### src/rtl/muldiv_unit_if.sv
// Handshake and operand bundle between the execute stage and the iterative
// multiply/divide unit.
interface muldiv_unit_if #(
    parameter int XLEN = 32
);
    logic            start;
    logic [2:0]      func;
    logic [XLEN-1:0] din1;
    logic [XLEN-1:0] din2;
    logic            flush;
    logic            busy;
    logic            done;
    logic [XLEN-1:0] dout;

    modport master (
        output start, func, din1, din2, flush,
        input  busy, done, dout
    );

    modport slave (
        input  start, func, din1, din2, flush,
        output busy, done, dout
    );
endinterface

### src/rtl/muldiv_unit.sv
// Iterative RV32M multiply/divide unit: a radix-2 shift-add multiplier and a
// restoring divider sharing one 2*XLEN-bit accumulator.
module muldiv_unit #(
    parameter int XLEN = 32
) (
    input  logic         clk,
    input  logic         rst,
    muldiv_unit_if.slave bus
);
    localparam int CNT_W = $clog2(XLEN) + 1;

    typedef enum logic [1:0] {IDLE, CALC, FIX, DONE} state_t;

    state_t            state_q, state_d;
    logic [CNT_W-1:0]  cnt_q, cnt_d;
    logic [2*XLEN-1:0] acc_q, acc_d;
    logic [XLEN-1:0]   opA_q, opA_d;
    logic [2:0]        func_q, func_d;
    logic              negRes_q, negRes_d;
    logic [XLEN-1:0]   dout_q, dout_d;

    logic            isDivIn;
    logic            signA;
    logic            signB;
    logic            divByZero;
    logic            divOverflow;
    logic [XLEN-1:0] magA;
    logic [XLEN-1:0] magB;

    // MULHSU treats only rs1 as signed; MUL needs no sign handling since its low half is sign-agnostic.
    assign isDivIn     = bus.func[2];
    assign signA       = bus.din1[XLEN-1] & ((bus.func == 3'b001) || (bus.func == 3'b010) ||
                                             (bus.func == 3'b100) || (bus.func == 3'b110));
    assign signB       = bus.din2[XLEN-1] & ((bus.func == 3'b001) || (bus.func == 3'b100) ||
                                             (bus.func == 3'b110));
    assign magA        = signA ? -bus.din1 : bus.din1;
    assign magB        = signB ? -bus.din2 : bus.din2;
    assign divByZero   = isDivIn && (bus.din2 == '0);
    assign divOverflow = isDivIn && !bus.func[0] &&
                         (bus.din1 == {1'b1, {(XLEN-1){1'b0}}}) && (bus.din2 == '1);

    logic [XLEN:0]     mulSum;
    logic [XLEN:0]     divTrial;
    logic [XLEN:0]     divDiff;
    logic [2*XLEN-1:0] mulNext;
    logic [2*XLEN-1:0] divNext;
    logic [2*XLEN-1:0] prodFix;
    logic [XLEN-1:0]   divRes;
    logic [XLEN-1:0]   divFix;

    // Multiply keeps the multiplier in the low half and shifts right; divide
    // keeps the dividend/quotient in the low half and shifts left.
    assign mulSum   = {1'b0, acc_q[2*XLEN-1:XLEN]} + ({1'b0, opA_q} & {(XLEN+1){acc_q[0]}});
    assign mulNext  = {mulSum, acc_q[XLEN-1:1]};
    assign divTrial = acc_q[2*XLEN-1:XLEN-1];
    assign divDiff  = divTrial - {1'b0, opA_q};
    assign divNext  = divDiff[XLEN] ? {divTrial[XLEN-1:0], acc_q[XLEN-2:0], 1'b0}
                                    : {divDiff[XLEN-1:0],  acc_q[XLEN-2:0], 1'b1};
    assign prodFix  = negRes_q ? -acc_q : acc_q;
    assign divRes   = func_q[1] ? acc_q[2*XLEN-1:XLEN] : acc_q[XLEN-1:0];
    assign divFix   = negRes_q ? -divRes : divRes;

    always_comb begin
        state_d  = state_q;
        cnt_d    = cnt_q;
        acc_d    = acc_q;
        opA_d    = opA_q;
        func_d   = func_q;
        negRes_d = negRes_q;
        dout_d   = dout_q;
        unique case (state_q)
            IDLE: begin
                if (bus.start && !bus.flush) begin
                    func_d = bus.func;
                    cnt_d  = '0;
                    if (isDivIn) begin
                        opA_d    = magB;
                        acc_d    = {{XLEN{1'b0}}, magA};
                        negRes_d = bus.func[1] ? signA : (signA ^ signB);
                    end else begin
                        opA_d    = magA;
                        acc_d    = {{XLEN{1'b0}}, magB};
                        negRes_d = signA ^ signB;
                    end
                    if (divByZero) begin
                        dout_d  = bus.func[1] ? bus.din1 : '1;
                        state_d = DONE;
                    end else if (divOverflow) begin
                        dout_d  = bus.func[1] ? '0 : bus.din1;
                        state_d = DONE;
                    end else begin
                        state_d = CALC;
                    end
                end
            end
            CALC: begin
                if (bus.flush) begin
                    state_d = IDLE;
                end else begin
                    acc_d = func_q[2] ? divNext : mulNext;
                    cnt_d = cnt_q + CNT_W'(1);
                    if (cnt_q == CNT_W'(XLEN - 1)) begin
                        state_d = FIX;
                    end
                end
            end
            FIX: begin
                if (bus.flush) begin
                    state_d = IDLE;
                end else begin
                    if (func_q[2]) begin
                        dout_d = divFix;
                    end else if (func_q[1:0] == 2'b00) begin
                        dout_d = prodFix[XLEN-1:0];
                    end else begin
                        dout_d = prodFix[2*XLEN-1:XLEN];
                    end
                    state_d = DONE;
                end
            end
            DONE: begin
                state_d = IDLE;
            end
            default: begin
                state_d = IDLE;
            end
        endcase
    end

    always_ff @(posedge clk or posedge rst) begin
        if (rst) begin
            state_q  <= IDLE;
            cnt_q    <= '0;
            acc_q    <= '0;
            opA_q    <= '0;
            func_q   <= '0;
            negRes_q <= 1'b0;
            dout_q   <= '0;
        end else begin
            state_q  <= state_d;
            cnt_q    <= cnt_d;
            acc_q    <= acc_d;
            opA_q    <= opA_d;
            func_q   <= func_d;
            negRes_q <= negRes_d;
            dout_q   <= dout_d;
        end
    end

    assign bus.busy = (state_q == CALC) || (state_q == FIX);
    assign bus.done = (state_q == DONE);
    assign bus.dout = dout_q;
endmodule

### src/flat_wrapper.sv
// flat-port wrapper written by rule: the top's interface ports become plain ports
module muldiv_unit_flat 
#(
    parameter int XLEN = 32
)
  (clk, rst, bus_start, bus_func, bus_din1, bus_din2, bus_flush, bus_busy, bus_done, bus_dout);
  muldiv_unit_if #(.XLEN(XLEN)) bus_i ();
  input  logic clk;
  input  logic rst;
  input wire logic [$bits(bus_i.start)-1:0] bus_start;
  input wire logic [$bits(bus_i.func)-1:0] bus_func;
  input wire logic [$bits(bus_i.din1)-1:0] bus_din1;
  input wire logic [$bits(bus_i.din2)-1:0] bus_din2;
  input wire logic [$bits(bus_i.flush)-1:0] bus_flush;
  output wire logic [$bits(bus_i.busy)-1:0] bus_busy;
  output wire logic [$bits(bus_i.done)-1:0] bus_done;
  output wire logic [$bits(bus_i.dout)-1:0] bus_dout;
  assign bus_i.start = bus_start;
  assign bus_i.func = bus_func;
  assign bus_i.din1 = bus_din1;
  assign bus_i.din2 = bus_din2;
  assign bus_i.flush = bus_flush;
  assign bus_busy = bus_i.busy;
  assign bus_done = bus_i.done;
  assign bus_dout = bus_i.dout;
  muldiv_unit #(.XLEN(XLEN)) u_core (.clk(clk), .rst(rst), .bus(bus_i));
endmodule
### config.mk
export PLATFORM = ihp-sg13g2
export DESIGN_NAME = muldiv_unit_flat
export DESIGN_NICKNAME = d
export VERILOG_FILES = /design/src/rtl/muldiv_unit_if.sv /design/src/rtl/muldiv_unit.sv /design/src/flat_wrapper.sv
export SDC_FILE = /design/constraint.sdc
export NUM_CORES = 1
export LEC_CHECK = 0
export BUFFER_PORTS_ARGS = -buffer_cell sg13g2_buf_2
export CAP_MARGIN = 5
export CORE_MARGIN = 25
export CORE_UTILIZATION = 35
export DETAILED_ROUTE_END_ITERATION = 8
export GPL_ROUTABILITY_DRIVEN = 0
export GPL_TIMING_DRIVEN = 0
export PLACE_DENSITY = 0.51
export SLEW_MARGIN = 20
export SYNTH_ARGS = -nofsm -noshare
export SYNTH_HDL_FRONTEND = slang
export SYNTH_SLANG_ARGS = --single-unit
### constraint.sdc
create_clock -name clk -period 3.25 [get_ports clk]
set_clock_uncertainty 0.05 [all_clocks]
set_input_delay 0.325 -clock clk [delete_from_list [all_inputs] [get_ports clk]]
set_output_delay 0.325 -clock clk [all_outputs]
set_load 0.02 [all_outputs]
==> results.py, run 1 <==
metrics = {
    "clock_tree": {
        "htree_levels": 5,
        "numCtsBuffers": 49,
        "cts_tree": "built",
        "clk_pin_slew_ps": 20,
        "clk_path_buf_depth": 3,
        "cts_hold_buffers": 0,
        "clock_latency_ps": 310,
        "clock-sinks": 140,
        "clock-root-buffer": "buf_16",
    },
    "drt": {
        "wl_metal3_um": 48000,
        "first_pass_iters": 5,
        "top_layer": "Metal5",
        "metal2_length_um": 48200,
        "drcViolationCount": 0,
        "via_per_inst": 6.78,
        "dr_total_vias": 19900,
        "dr_wl_metal4_um": 10700,
        "wl_per_cell_um": 36.4,
        "detail-route-antenna-nets": 0,
        "wirelength_um": 107000,
        "drtIter0Drc": 1808,
    },
    "logic_synthesis": {
        "syn_inst": 2589,
        "synth_area_leaders": "dfrbpq_1 22%, o21ai_1 8.8%, xnor2_1 8.4%",
        "synth_top_area_share": 0.222,
        "yosys_warnings": 1,
        "ys_types": 37,
        "synth_largest_area_cell": "dfrbpq_1",
        "synth_nets": 2660,
        "synth_area_um2": 30900,
        "syn_area_per_cell_um2": 11.9,
        "yosysSeqAreaShare": 0.222,
        "synth_flop_cell": "dfrbpq_1",
        "synth_seq_cells": 140,
    },
    "grt": {
        "overflow": 0,
        "grt_pass1_wl_um": 152000,
        "grt.total_usage": 0.113,
        "first_global_vias": 19400,
        "antenna_found_initial": 2,
        "grt_max_degree": 17,
    },
    "critical_path": {
        "crit_path_max_fanout": 8,
        "crit_arrival_ps": 3280,
        "critPathMaxStageDelay_ps": 250,
        "critPathSlowestCell": "buf_1",
        "crit_type": "primary input to flip-flop",
        "crit_top_cell": "buf_4",
        "crit_required_ps": 3380,
        "crit_chain": "buf_4 -> nor4_2 -> and4_1 -> buf_2 -> nand4_1 -> buf_2 -> nor3_2 -> and3_1 -> buf_2 -> and2_1 -> buf_4 -> nand3_1 -> nor4_2 -> buf_4 -> buf_1 -> buf_4 -> buf_1 -> o21ai_1 -> a22oi_1 -> o21ai_1 -> a21oi_1",
        "critPathCaptureType": "flip-flop",
        "start_kind": "primary input",
    },
    "floorplan": {
        "fp.dieW_um": 347,
        "pin_count": 105,
        "tap_cells": 0,
        "die_h_um": 347,
        "initial_core_util": 0.354,
        "dieArea_um2": 121000,
        "rows": 78,
        "core_um2": 87500,
    },
    "sta": {
        "slew_headroom": 0.731,
        "tightest_slew_ps": 675,
        "fmax_mhz": 317,
        "hold_violations": 0,
        "finalSetupViolCount": 0,
        "drv_slew": 0,
        "hold_ws_ps": 175,
        "fin_ws_ps": 97.8,
        "drv_fanout": 1,
        "fin_crit_sh": 0.970,
        "period_needed_ps": 3150,
    },
    "pwr": {
        "clkPwrFrac": 0.291,
        "p_comb_frac": 0.426,
        "power_frac_seq": 0.283,
        "sw_frac_of_total": 0.358,
        "cellLeakagePower_nw": 3400,
        "intPower_mw": 6.76,
        "power_switching_mw": 3.76,
        "p_per_area_nw_per_um2": 296,
        "finalPower_mw": 10.5,
        "max-vdd-ir-drop_mv": 17.5,
    },
    "cells_and_area": {
        "nNetsFinal": 2996,
        "final_util": 0.407,
        "n_antenna_cell": 0,
        "final_area_um2": 35600,
        "drive_above_1_share": 0.0811,
        "syn2layout_area_growth_pct": 15.1,
        "fillers": 5735,
    },
    "placed_design": {
        "postPlaceCellArea_um2": 32900,
        "hpwl_um": 89600,
        "dp_slack_ps": -960,
        "port_buffers": 58,
    },
    "run_status": {
        "outcome": "finished, violations left",
        "violations": "fanout limit",
    },
    "job": {
        "cap_violations": 0,
    },
    "hold_path": {
        "holdCritPathClass": "primary input to flip-flop",
    },
}
through the flow:
step | TNS, ps | instances
5_1_grt | -26.4 | 2935
6_report | 0 | 2935
2_1_floorplan | 0 | 2589
3_5_place_dp | -18980 | 2850
4_1_cts | 0 | 2919
3_3_place_gp | -126810 | 2647
cells in the mapped netlist (2+ instances only):
master      n
a21o_1     30
a21oi_1   253
or4_1       7
or3_1      13
nor3_1     84
buf_8       8
inv_1      82
and4_1      2
xnor2_1   178
nor3_2      4
dfrbpq_1  140
nand3_1    56
o21ai_1   301
nand2_1   271
xor2_1     67
and3_1     12
nor4_2      5
buf_4      25
buf_1     267
nand2b_1   66
nand3b_1   14
and2_1     42
nor2_1    251
buf_2      49
nand4_1    33
a22oi_1    65
mux2_1    122
a221oi_1   38
nor2b_1    42
nor4_1     20
or2_1      36
logic make-up after synthesis:
logic type / share of synthesized area
flops: 0.222
buf+inv: 0.111
simple gates: 0.264
xor+xnor: 0.115
compound gates: 0.216
mux: 0.0728
final timing paths:
| check | start | endpoint | slack (ps) | cells after the start |
|---|---|---|---|---|
| worst min register to register | u_core.bus.dout[31]$_DFFE_PP0P_ | u_core.bus.dout[31]$_DFFE_PP0P_ | 250 | 2 |
| min in group asynchronous | rst | u_core.state_q[0]$_DFFE_PP0P_ | 730 | 4 |
| worst min-delay path | bus_flush | u_core.state_q[0]$_DFFE_PP0P_ | 180 | 2 |
| worst max register to register | u_core.acc_q[0]$_DFFE_PP0P_ | u_core.acc_q[62]$_DFFE_PP0P_ | 160 | 21 |
| worst max-delay path | bus_din2[0] | u_core.bus.dout[25]$_DFFE_PP0P_ | 100 | 21 |
| max in group asynchronous | rst | u_core.opA_q[11]$_DFFE_PP0P_ | 1680 | 6 |
critical path: cells and delay by family:
family | cells | cell delay (ps)
AND/OR/NAND/NOR | 8 | 1160
buffers and inverters | 9 | 1270
AO/OA/AOI/OAI | 4 | 530
what timing repair did:
item                       in CTS  in global routing
pin swaps                       5                 21
resized for setup              19                 27
setup buffers                   8                 16
setup endpoints to repair      36                 48
placed cells by master (no fill, tap or decap), drive strengths merged, types with 12 or more instances in the layout:
cell type / Yosys / routed
a21oi: 254 / 254
nor3: 88 / 88
nor2b: 43 / 43
a21o: 30 / 30
nand2b: 67 / 67
mux2: 122 / 122
inv: 83 / 95
nand4: 33 / 33
a221oi: 38 / 38
nor2: 251 / 251
xor2: 67 / 67
or3: 13 / 13
nand2: 271 / 271
nand3: 56 / 56
a22oi: 65 / 65
buf: 350 / 684
dfrbpq: 140 / 140
nor4: 25 / 25
xnor2: 178 / 178
and3: 12 / 12
nand3b: 14 / 14
o21ai: 301 / 301
or2: 36 / 36
and2: 42 / 42
layer usage:
metal | global-route usage | vias up
Metal1 | - | 9517
Metal2 | 0.264 | 9420
Metal3 | 0.182 | 953
Metal4 | 0.0179 | 10
Metal5 | 0 | -
flip-flops by register name, indices dropped and copies added, names as in the netlist:
register and flops:
u_core.acc_q 64, u_core.bus.dout 32, u_core.opA_q 32, u_core.cnt_q 6
u_core.func_q 3, u_core.state_q 2, u_core.negRes_q 1
area by class of cell:
type,instances,area [um2],area share
clock inverter,12,65.3,0.00183
inverter,83,455,0.0128
multi-input combinational,2016,20700,0.581
timing repair buffer,285,2320,0.0651
sequential,140,6860,0.193
clock buffer,49,2220,0.0624
buffer,350,3000,0.0842
power groups by stage:
stage          clock network [mW]  logic [mW]  registers [mW]
2_1_floorplan                   0        2.82            3.06
3_3_place_gp                    0        4.04            3.01
3_5_place_dp                    0        4.31            2.99
4_1_cts                      3.07        4.37            2.98
5_1_grt                      3.17        4.88            3.00
6_report                     3.06        4.48            2.98
No activity file was read; power rests on OpenSTA's default activity.
==> inputs of run 2 (changes only) <==
CORE_ASPECT_RATIO = 0.7   (was not set)
CORE_UTILIZATION = 45   (was 35)
PLACE_DENSITY = 0.63   (was 0.51)
SKIP_CTS_REPAIR_TIMING = 1   (was not set)
==> results.py, run 2 (synthesis results as in run 1) <==
metrics = {
    "critical_path": {
        "crit_top_cell": "buf_1",
        "reg2regPathDepth": 18,
        "start_kind": "flip-flop",
        "crit_arrival_ps": 3360,
        "critPathMaxStageDelay_ps": 300,
        "crit_type": "flip-flop to flip-flop",
        "r2r_slack_ps": 1,
        "r2r_start": "u_core.func_q[1]$_DFFE_PP0P_",
        "critPathSlowestCell": "buf_1",
        "crit_chain": "buf_2 -> buf_4 -> buf_1 -> buf_2 -> buf_1 -> buf_2 -> or2_1 -> buf_1 -> buf_1 -> buf_1 -> buf_1 -> buf_1 -> buf_1 -> nor2_1 -> a21oi_1 -> o21ai_1 -> a21oi_1 -> a21oi_1",
        "crit_required_ps": 3360,
        "r2r-end": "u_core.bus.dout[8]$_DFFE_PP0P_",
        "crit_path_max_fanout": 8,
        "critPathCaptureType": "flip-flop",
    },
    "clock_tree": {
        "cts_tree": "built",
        "clk_path_buf_depth": 3,
        "htree_levels": 5,
        "clk_pin_slew_ps": 20,
        "numCtsBuffers": 49,
        "clock-root-buffer": "buf_16",
        "clock_latency_ps": 310,
        "clock-sinks": 140,
    },
    "sta": {
        "hold_violations": 0,
        "fmax_mhz": 308,
        "finalSetupViolCount": 0,
        "slew_headroom": 0.776,
        "fin_crit_sh": 1.00,
        "tightest_slew_ps": 563,
        "drv_slew": 0,
        "period_needed_ps": 3250,
        "drv_fanout": 1,
    },
    "job": {
        "cap_violations": 0,
    },
    "cells_and_area": {
        "layout_commonest_cell": "buf_1",
        "largest_reg_flops": 64,
        "n_antenna_cell": 0,
        "final_cell_mix": "462 x buf_1, 301 x o21ai_1, 270 x nand2_1",
        "nNetsFinal": 2988,
        "regMostFlops": "u_core.acc_q",
        "instances_no_fill": 2927,
        "drive_above_1_share": 0.0803,
        "syn2layout_area_growth_pct": 14.8,
    },
    "floorplan": {
        "dieArea_um2": 97900,
        "tap_cells": 0,
        "core_um2": 67300,
        "rows": 57,
        "pin_count": 105,
        "fp.dieW_um": 363,
        "die_h_um": 269,
        "initial_core_util": 0.459,
    },
    "drt": {
        "wirelength_um": 106000,
        "detail-route-antenna-nets": 0,
        "drtIter0Drc": 1755,
        "first_pass_iters": 5,
        "via_per_inst": 6.83,
        "dr_total_vias": 20000,
        "wl_per_cell_um": 36.1,
        "drcViolationCount": 0,
    },
    "placed_design": {
        "placedCellCount": 2850,
        "hpwl_um": 87300,
        "port_buffers": 58,
    },
    "pwr": {
        "finalPower_mw": 10.5,
        "cellLeakagePower_nw": 2160,
        "max-vdd-ir-drop_mv": 6.87,
        "p_per_area_nw_per_um2": 297,
    },
    "hold_path": {
        "hold_path_end": "u_core.state_q[0]$_DFFE_PP0P_",
        "hold_depth": 2,
        "hold_path.startpoint": "bus_flush",
        "holdCritPathClass": "primary input to flip-flop",
    },
    "grt": {
        "overflow": 0,
        "grt.total_usage": 0.136,
        "antenna_found_initial": 0,
        "first_global_vias": 19100,
        "grt_pass1_wl_um": 150000,
        "grt_max_degree": 17,
    },
    "run_status": {
        "outcome": "finished, violations left",
        "violations": "fanout limit",
    },
}
## run 2: through the flow
stage          setup WS [ps]  area (um2)   util  hold slack [ps]  setup TNS, ps
5_1_grt                -80.5       35500  0.527              149           -306
6_report                1.24       35500  0.527              196              0
3_3_place_gp            -964       31500  0.467              235        -121080
2_1_floorplan            278       30900      -              228              0
3_5_place_dp            -639       32900  0.489              244         -14780
4_1_cts                 -658       35200  0.523              139         -11050
## run 2: worst max-delay path, delay by kind of cell, from the launching register on
| kind | cells | cell delay, ps |
|---|---|---|
| buffers and inverters | 12 | 2190 |
| AND/OR/NAND/NOR | 2 | 210 |
| flip-flops | 1 | 170 |
| AO/OA/AOI/OAI | 4 | 480 |
## run 2: worst max path at each step
stage                                       startpoint                             end  slack, ps
after CTS                 u_core.opA_q[11]$_DFFE_PP0P_    u_core.acc_q[40]$_DFFE_PP0P_       -660
after floorplan                                    rst     u_core.acc_q[0]$_DFFE_PP0P_        280
after global routing      u_core.opA_q[11]$_DFFE_PP0P_     u_core.acc_q[0]$_DFFE_PP0P_        -80
after global placement                             rst    u_core.acc_q[36]$_DFFE_PP0P_       -960
after detailed placement  u_core.opA_q[11]$_DFFE_PP0P_    u_core.acc_q[40]$_DFFE_PP0P_       -640
final                     u_core.func_q[1]$_DFFE_PP0P_  u_core.bus.dout[8]$_DFFE_PP0P_          1
## run 2: power by group
| part | internal (mW) | switching, mW | total (mW) |
|---|---|---|---|
| clock | 2.19 | 0.883 | 3.08 |
| sequential | 2.88 | 0.0887 | 2.97 |
| combinational | 1.65 | 2.83 | 4.48 |
| total | 6.73 | 3.80 | 10.5 |
## run 2: layer usage
layer   global-route usage  vias up  wire [um]
Metal1                   -     9491          -
Metal2               0.270     9356      43800
Metal3               0.261     1055      54200
Metal4             0.00478      102       5530
Metal5             0.00655        -       2050
## run 2: area by class of cell
class	instances	area (um2)
fillers	4096	31800
multi-input cells	2016	20700
flip-flops and latches	140	6860
plain buffers	350	2990
clock buffers	49	2220
repair buffers	277	2220
inverters	83	454
clock inverters	12	65.3
==> inputs of run 3 (changes only) <==
BUFFER_PORTS_ARGS = -buffer_cell sg13g2_buf_1   (was -buffer_cell sg13g2_buf_2)
HOLD_SLACK_MARGIN = 0.12   (was not set)
SLEW_MARGIN = not set   (was 20)
==> results.py, run 3 (synthesis results as in run 1) <==
metrics = {
    "clock_tree": {
        "cts_tree": "built",
        "clock-root-buffer": "buf_16",
        "clock-sinks": 140,
        "clock_latency_ps": 300,
        "clk_path_buf_depth": 3,
        "clk_pin_slew_ps": 20,
        "htree_levels": 5,
        "numCtsBuffers": 49,
    },
    "drt": {
        "detail-route-antenna-nets": 0,
        "drtIter0Drc": 1731,
        "drcViolationCount": 0,
        "via_per_inst": 6.89,
        "dr_total_vias": 20300,
        "wl_per_cell_um": 36.1,
        "wirelength_um": 106000,
        "first_pass_iters": 6,
    },
    "cells_and_area": {
        "regMostFlops": "u_core.acc_q",
        "final_area_um2": 35500,
        "syn2layout_area_growth_pct": 14.7,
        "final_util": 0.527,
        "drive_above_1_share": 0.0612,
        "nNetsFinal": 3001,
        "fillers": 4068,
        "final_cell_mix": "530 x buf_1, 301 x o21ai_1, 270 x nand2_1",
        "largest_reg_flops": 64,
        "layout_commonest_cell": "buf_1",
    },
    "sta": {
        "fin_ws_ps": -16.5,
        "slew_headroom": 0.721,
        "drv_fanout": 2,
        "hold_violations": 0,
        "tightest_slew_ps": 699,
        "finalSetupViolCount": 2,
        "fin_crit_sh": 1.01,
        "period_needed_ps": 3270,
        "fmax_mhz": 306,
        "drv_slew": 0,
    },
    "critical_path": {
        "r2r_start": "u_core.func_q[1]$_DFFE_PP0P_",
        "r2r_slack_ps": -20,
        "crit_required_ps": 3380,
        "crit_path_max_fanout": 8,
        "crit_type": "flip-flop to flip-flop",
        "start_kind": "flip-flop",
        "reg2regPathDepth": 19,
        "crit_arrival_ps": 3390,
        "critPathCaptureType": "flip-flop",
        "r2r-end": "u_core.bus.dout[31]$_DFFE_PP0P_",
    },
    "hold_path": {
        "holdCritPathClass": "primary input to flip-flop",
        "hold_depth": 2,
        "hold_path_end": "u_core.state_q[0]$_DFFE_PP0P_",
        "hold_path.startpoint": "bus_flush",
    },
    "pwr": {
        "p_per_area_nw_per_um2": 297,
        "max-vdd-ir-drop_mv": 6.91,
        "cellLeakagePower_nw": 2170,
        "finalPower_mw": 10.5,
    },
    "placed_design": {
        "hpwl_um": 87900,
        "port_buffers": 58,
        "postPlaceCellArea_um2": 32800,
    },
    "grt": {
        "overflow": 0,
        "grt_max_degree": 17,
        "first_global_vias": 18900,
        "grt.total_usage": 0.136,
        "antenna_found_initial": 0,
        "grt_pass1_wl_um": 150000,
    },
    "floorplan": {
        "pin_count": 105,
        "rows": 57,
        "fp.dieW_um": 363,
        "initial_core_util": 0.459,
        "core_um2": 67300,
        "die_h_um": 269,
        "tap_cells": 0,
        "dieArea_um2": 97900,
    },
    "job": {
        "cap_violations": 0,
    },
    "run_status": {
        "outcome": "finished, violations left",
        "violations": "fanout limit, setup timing",
    },
}
run 3: final cells by class:
type | count | area (um2) | share of cell area
sequential | 140 | 6860 | 0.193
buffer | 350 | 2990 | 0.0842
antenna | 1 | 5.44 | 0.000153
clock inverter | 12 | 65.3 | 0.00184
clock buffer | 49 | 2220 | 0.0626
multi-input combinational | 2016 | 20700 | 0.583
inverter | 83 | 454 | 0.0128
timing repair buffer | 290 | 2190 | 0.0618
run 3: through the flow:
| step | std cells | setup WS [ps] | setup TNS [ps] | hold slack (ps) |
|---|---|---|---|---|
| after floorplan | 2589 | 278 | 0 | 228 |
| after global placement | 2647 | -967 | -120590 | 235 |
| after detailed placement | 2850 | -605 | -14420 | 242 |
| after CTS | 2911 | -610 | -9370 | 118 |
| after global routing | 2940 | -47.6 | -55.7 | 129 |
| final | 2941 | -16.5 | -31.1 | 174 |
run 3: metal layers:
metal | GRT usage | routed length, um | vias to the layer above
Metal2 | 0.273 | 43500 | 9446
Metal1 | - | - | 9518
Metal5 | 0.00524 | 2410 | -
Metal3 | 0.261 | 54200 | 1169
Metal4 | 0.00526 | 5970 | 134
run 3: critical path, cell delays in order (launching register included):
cell and delay (ps):
dfrbpq_1 170, buf_2 130, buf_4 140, buf_1 240
inv_2 150, a21oi_1 230, and3_1 230, and4_1 190
buf_1 140, nand4_1 280, or2_1 170, buf_1 90
nand2b_1 130, or2_1 130, buf_1 90, nor3_1 120
nor2_1 60, xnor2_1 120, o21ai_1 180, o21ai_1 100
run 3: worst max path at each step:
stage,from,endpoint,slack [ps],depth (start not counted)
4_1_cts,u_core.acc_q[0]$_DFFE_PP0P_,u_core.acc_q[50]$_DFFE_PP0P_,-610,19
3_3_place_gp,rst,u_core.acc_q[36]$_DFFE_PP0P_,-970,2
5_1_grt,u_core.opA_q[4]$_DFFE_PP0P_,u_core.acc_q[43]$_DFFE_PP0P_,-50,27
3_5_place_dp,u_core.acc_q[0]$_DFFE_PP0P_,u_core.acc_q[50]$_DFFE_PP0P_,-610,19
2_1_floorplan,rst,u_core.acc_q[0]$_DFFE_PP0P_,280,1
6_report,u_core.func_q[1]$_DFFE_PP0P_,u_core.bus.dout[31]$_DFFE_PP0P_,-20,19
run 3: power breakdown:
part,switching (mW),internal [mW]
logic,2.85,1.64
registers,0.0881,2.88
clock network,0.874,2.19
total,3.81,6.71
